[src/rtl/serial_alu.sv]
// Bit-serial ALU sequencer: one 1-bit ALU slice plus a bit counter, producing one result bit per clock.
// Build option: define SERIAL_ALU_OVF_EN to drive overflow and use an overflow-corrected set-less-than.
module serial_alu #(
    parameter int unsigned WIDTH = 32
) (
    input  logic             clk,
    input  logic             rst,
    input  logic             start,
    input  logic             a_invert,
    input  logic             b_invert,
    input  logic [1:0]       op,
    input  logic [WIDTH-1:0] a,
    input  logic [WIDTH-1:0] b,
    output logic             busy,
    output logic             done,
    output logic [WIDTH-1:0] result,
    output logic             co,
    output logic             zero,
    output logic             overflow
);

    localparam int unsigned CNT_W = $clog2(WIDTH);

    localparam logic [1:0] S_IDLE = 2'd0;
    localparam logic [1:0] S_RUN  = 2'd1;
    localparam logic [1:0] S_DONE = 2'd2;

    localparam logic [1:0] OP_AND = 2'b00;
    localparam logic [1:0] OP_OR  = 2'b01;
    localparam logic [1:0] OP_ADD = 2'b10;
    localparam logic [1:0] OP_SLT = 2'b11;

    localparam logic [CNT_W-1:0] LAST_BIT = CNT_W'(WIDTH - 1);

    logic [1:0]       state;
    logic [1:0]       state_nxt;
    logic             accept;
    logic             finish;
    logic             busy_nxt;
    logic             done_nxt;

    logic [WIDTH-1:0] a_sh;
    logic [WIDTH-1:0] b_sh;
    logic [WIDTH-1:0] shift;
    logic             a_inv_q;
    logic             b_inv_q;
    logic [1:0]       op_q;
    logic [CNT_W-1:0] cnt;
    logic             carry;
    logic             last_bit;

    logic             ai;
    logic             bi;
    logic             sum;
    logic             cout;
    logic             slice_out;
    logic             ovf_msb;
    logic             set_bit;
    logic [WIDTH-1:0] final_shift;
    logic [WIDTH-1:0] result_nxt;
    logic             zero_nxt;
    logic             overflow_nxt;

    assign last_bit = (cnt == LAST_BIT);

    // One-bit ALU slice on the current LSB of the operand shifters.
    always_comb begin
        ai        = a_sh[0] ^ a_inv_q;
        bi        = b_sh[0] ^ b_inv_q;
        sum       = ai ^ bi ^ carry;
        cout      = (ai & bi) | (ai & carry) | (bi & carry);
        slice_out = 1'b0;
        case (op_q)
            OP_AND:  slice_out = ai & bi;
            OP_OR:   slice_out = ai | bi;
            OP_ADD:  slice_out = sum;
            OP_SLT:  slice_out = 1'b0;
            default: slice_out = 1'b0;
        endcase
    end

    // At the MSB, carry holds the carry into the slice, so overflow is carry-in xor carry-out.
`ifdef SERIAL_ALU_OVF_EN
    always_comb begin
        ovf_msb      = carry ^ cout;
        set_bit      = sum ^ ovf_msb;
        overflow_nxt = op_q[1] & ovf_msb;
    end
`else
    always_comb begin
        ovf_msb      = 1'b0;
        set_bit      = sum;
        overflow_nxt = ovf_msb;
    end
`endif

    // Final result as it will look once the MSB slice output is shifted in.
    always_comb begin
        final_shift = {slice_out, shift[WIDTH-1:1]};
        if (op_q == OP_SLT) begin
            result_nxt = {{(WIDTH-1){1'b0}}, set_bit};
        end else begin
            result_nxt = final_shift;
        end
        zero_nxt = (result_nxt == '0);
    end

    always_ff @(posedge clk) begin
        if (rst) begin
            state <= S_IDLE;
        end else begin
            state <= state_nxt;
        end
    end

    // Next-state decode; start is only honoured from IDLE or DONE.
    always_comb begin
        state_nxt = state;
        accept    = 1'b0;
        finish    = 1'b0;
        case (state)
            S_IDLE: begin
                if (start) begin
                    state_nxt = S_RUN;
                    accept    = 1'b1;
                end
            end
            S_RUN: begin
                if (last_bit) begin
                    state_nxt = S_DONE;
                    finish    = 1'b1;
                end
            end
            S_DONE: begin
                if (start) begin
                    state_nxt = S_RUN;
                    accept    = 1'b1;
                end else begin
                    state_nxt = S_IDLE;
                end
            end
            default: state_nxt = S_IDLE;
        endcase
        busy_nxt = (state_nxt == S_RUN);
        done_nxt = (state_nxt == S_DONE);
    end

    // Operand shifters, bit counter, carry chain and partial result.
    always_ff @(posedge clk) begin
        if (rst) begin
            a_sh    <= '0;
            b_sh    <= '0;
            shift   <= '0;
            a_inv_q <= 1'b0;
            b_inv_q <= 1'b0;
            op_q    <= OP_AND;
            cnt     <= '0;
            carry   <= 1'b0;
        end else if (accept) begin
            a_sh    <= a;
            b_sh    <= b;
            shift   <= '0;
            a_inv_q <= a_invert;
            b_inv_q <= b_invert;
            op_q    <= op;
            cnt     <= '0;
            carry   <= b_invert;
        end else if (state == S_RUN) begin
            a_sh  <= {1'b0, a_sh[WIDTH-1:1]};
            b_sh  <= {1'b0, b_sh[WIDTH-1:1]};
            shift <= final_shift;
            carry <= cout;
            if (last_bit) begin
                cnt <= '0;
            end else begin
                cnt <= cnt + CNT_W'(1);
            end
        end
    end

    // Visible outputs; result flags move only on entry to DONE.
    always_ff @(posedge clk) begin
        if (rst) begin
            busy     <= 1'b0;
            done     <= 1'b0;
            result   <= '0;
            co       <= 1'b0;
            zero     <= 1'b0;
            overflow <= 1'b0;
        end else begin
            busy <= busy_nxt;
            done <= done_nxt;
            if (finish) begin
                result   <= result_nxt;
                co       <= cout;
                zero     <= zero_nxt;
                overflow <= overflow_nxt;
            end
        end
    end

endmodule

[config.mk]
export PLATFORM = ihp-sg13g2
export DESIGN_NAME = serial_alu
export DESIGN_NICKNAME = d
export VERILOG_FILES = /design/src/rtl/serial_alu.sv
export SDC_FILE = /design/constraint.sdc
export NUM_CORES = 1
export LEC_CHECK = 0
export ABC_AREA = 1
export CORE_MARGIN = 24
export CORE_UTILIZATION = 50
export CTS_CLUSTER_SIZE = 7
export DETAILED_ROUTE_END_ITERATION = 10
export DONT_BUFFER_PORTS = 1
export PLACE_DENSITY = 0.65
export SYNTH_ARGS = -nofsm -noshare
export SYNTH_HDL_FRONTEND = slang
export SYNTH_SLANG_ARGS = --single-unit
[constraint.sdc]
create_clock -name clk -period 2.2 [get_ports clk]
set_input_delay 0.44 -clock clk [delete_from_list [all_inputs] [get_ports clk]]
set_output_delay 0.44 -clock clk [all_outputs]
set_load 0.05 [all_outputs]
==> results.sh <==
export IMPL_final_cell_area_um2=14400
export IMPL_hold_class="input pin to flip-flop"
export IMPL_initial_core_util_pct=52.0
export IMPL_synth_area_leader_cell="dfrbpq_1"
export IMPL_cts_root_buf="buf_8"
export IMPL_rows=39
export IMPL_cp_end_kind="flip-flop"
export IMPL_critPathKind="flip-flop to flip-flop"
export IMPL_worstPathRequired_ns=2.44
export IMPL_cp_common_cell="buf_1"
export IMPL_p_int_mw=5.91
export IMPL_gr_total_overflow=0
export IMPL_chipWidth_um=201
export IMPL_timing_rr_end="result[11]$_SDFFE_PP0P_"
export IMPL_period_share_pct=78.9
export IMPL_area_delta_synth_final_pct=22.3
export IMPL_antenna_found_initial=0
export IMPL_powerDensity_nw_per_um2=495
export IMPL_ys_ff_latch=141
export IMPL_antenna_left=0
export IMPL_crit_path_top_delay_cell="dfrbpq_1"
export IMPL_dpl_instance_area_um2=12800
export IMPL_ctsHoldBuffers=0
export IMPL_critPathLaunchType="flip-flop"
export IMPL_hpwl_mm=17.3
export IMPL_postCtsSetupBuffers=0
export IMPL_pwr_share_seq_pct=51.7
export IMPL_synth_area_um2=11700
export IMPL_irDropWorstVdd_v=0.00437
export IMPL_clock_sinks=141
export IMPL_final_setup_viol_count=0
export IMPL_synthFlopType="dfrbpq_1"
export IMPL_num_vias=5059
export IMPL_grt_setup_unrepaired="no"
export IMPL_dr_pass1_iters=4
export IMPL_worst_pin_slew_ns=0.277
export IMPL_hold_path_endpoint="a_sh[24]$_SDFFE_PP0P_"
export IMPL_max_freq_mhz=576
export IMPL_final_seq_area_um2=6910
export IMPL_grt_pass1_wl_mm=35.2
export IMPL_fin_nets=957
export IMPL_ys_types=24
export IMPL_n_tap_cell=0
export IMPL_status="finished with violations"
export IMPL_diodes=0
export IMPL_cp_cell_sequence="inv_1, nor2_2, nand3_1, nor2_2, buf_1, buf_1, buf_1, o21ai_1, a21oi_1"
export IMPL_yosysWarnings=1
export IMPL_drt_total_wl_mm=22.6
export IMPL_grtUsageTotal_pct=7.68
export IMPL_cap_violations=0
export IMPL_slew_violations=0
export IMPL_wl_per_cell_um=25.2
export IMPL_r2r_slack_ns=0.46
export IMPL_setup_tns_ns=0
export IMPL_postLayoutCoreUtil_pct=63.6
export IMPL_yosys_top_cells_count="dfrbpq_1 (141), nor2_1 (101), o21ai_1 (78)"
export IMPL_netlist_area_leader_share_pct=58.9
export IMPL_fin_skew_ns=0.00450
export IMPL_dieArea_um2=40500
export IMPL_p_comb_share_pct=4.8
export IMPL_cts_buffers=49
export IMPL_min_path_cells=1
export IMPL_hp_start="rst"
export IMPL_hold_viol=0
export IMPL_cts_path_max_buffers=3
export IMPL_seq_area_frac_synth_pct=58.9
export IMPL_leakagePower_nw=602
export IMPL_min_period_ns=1.74
export IMPL_h_tree_depth=5
export IMPL_drv_fanout=1
export IMPL_r2r_start="state[0]$_SDFF_PP0_"
export IMPL_synthCells=682
export IMPL_port_buffers=0
export IMPL_grt_max_degree=73
export IMPL_cpPeakStageDelay_ns=0.33
export IMPL_num_fill_cells=1109
export IMPL_gp_congestion=0.520
export IMPL_avgSynthCellArea_um2=17.2
export IMPL_clk_latency_ns=0.37
export IMPL_cts_tree="built"
export IMPL_cp_max_fo=8
export IMPL_route_detailed_drc=0
export IMPL_avgViaCountPerCell=5.64
export IMPL_p_switching_mw=1.19
export IMPL_reg2reg_depth=9
export IMPL_clkPwrFrac_pct=43.5
export IMPL_die_h_um=201
export IMPL_violations="fanout limit"
export IMPL_grt_pass1_vias=5251
export IMPL_synthTopCellsByArea="dfrbpq_1 (59%), a221oi_1 (7.5%), nor2_1 (6.2%)"
export IMPL_drive_gt1_share_pct=6.47
export IMPL_power_mw=7.10
export IMPL_drt_initial_drc_count=258
export IMPL_post_cts_resized=0
export IMPL_swShare_pct=16.7
export IMPL_clk_pin_slew_ns=0.03
export IMPL_crit_arrival_ns=1.98
export IMPL_maxSlewHeadroom_pct=89.0
export IMPL_core_um2=22600
export IMPL_synth_most_common_cell="dfrbpq_1"
export IMPL_ioPinCount=108
export IMPL_multiInputGateArea_um2=4080
[cells in the final DEF, fill, tap and decap left out]
cell,synthesis,routed
a221oi_1,61,61
nor3_1,5,5
nor2b_1,65,65
a21oi_1,72,72
buf_16,0,16
nand2_2,1,1
nor2b_2,1,1
buf_2,18,3
buf_1,33,65
nand3_1,12,12
xnor2_1,2,2
a22oi_1,4,4
inv_2,2,2
tielo,1,1
nand2b_1,1,1
nand2_1,30,30
and2_1,1,1
tiehi,1,141
buf_8,1,33
inv_1,46,59
o21ai_1,78,78
nor2_2,2,2
nor2_1,101,101
dfrbpq_1,141,141
[critical path: cells and delay by family, from the launching register on]
family	cells	cell delay [ns]
buffers and inverters	4	0.67
AND/OR/NAND/NOR	3	0.44
AO/OA/AOI/OAI	2	0.16
flip-flops	1	0.33
[final cells by class]
type                    count  share of cell area (%)
tie cells                 142                    7.18
inverters                  48                    1.85
clock buffers              49                    10.5
multi-input cells         436                    28.4
flip-flops and latches    141                    48.1
clock inverters            13                   0.493
repair buffers             68                    3.48
[worst max path at each step]
stage / from / to / slack [ns] / cells after the start
4_1_cts: state[0]$_SDFF_PP0_ / result[12]$_SDFFE_PP0P_ / 0.45 / 9
6_report: state[0]$_SDFF_PP0_ / result[11]$_SDFFE_PP0P_ / 0.46 / 9
3_3_place_gp: state[0]$_SDFF_PP0_ / result[6]$_SDFFE_PP0P_ / 0.55 / 9
2_1_floorplan: start / a_sh[0]$_SDFFE_PP0P_ / 1.02 / 8
3_5_place_dp: state[0]$_SDFF_PP0_ / result[6]$_SDFFE_PP0P_ / 0.46 / 9
5_1_grt: state[0]$_SDFF_PP0_ / result[12]$_SDFFE_PP0P_ / 0.25 / 9
[cell families (layout without fill, tap and decap cells)]
| family | after synthesis | in the layout | share of synthesized area [%] |
|---|---|---|---|
| compound gates | 215 | 215 | 19.5 |
| simple gates | 219 | 219 | 15.0 |
| other cells | 2 | 142 | 0.124 |
| xor+xnor | 2 | 2 | 0.247 |
| flops | 141 | 141 | 58.9 |
| buf+inv | 103 | 178 | 6.26 |
[metrics by stage]
step / std cells / setup slack (ns) / hold slack, ns
floorplan: 822 / 1.02 / 0.269
global placement: 835 / 0.554 / 0.284
detailed placement: 835 / 0.455 / 0.287
CTS: 897 / 0.449 / 0.143
global route: 897 / 0.255 / 0.126
finish: 897 / 0.463 / 0.132
[flip-flops by register name (all words and copies together) (netlist names)]
| register | count |
|---|---|
| a_inv_q | 1 |
| a_sh | 32 |
| b_inv_q | 1 |
| b_sh | 32 |
| carry | 1 |
| cnt | 5 |
| co | 1 |
| op_q | 2 |
| result | 32 |
| shift | 31 |
| state | 2 |
| zero | 1 |
[power by group through the flow]
stage	sequential [mW]	clock, mW	combinational (mW)
global placement	3.70	0	0.328
CTS	3.67	3.13	0.338
floorplan	3.68	0	0.275
global route	3.68	3.25	0.391
detailed placement	3.70	0	0.336
finish	3.67	3.09	0.342
[routing by layer]
metal | vias to the layer above | wire length [um] | global-route usage (%)
Metal1 | 2750 | - | -
Metal2 | 2239 | 12600 | 20.2
Metal3 | 70 | 9510 | 11.5
Metal4 | 0 | 471 | 0
Metal5 | - | 0 | 0
(Power assumes the default switching activity.)
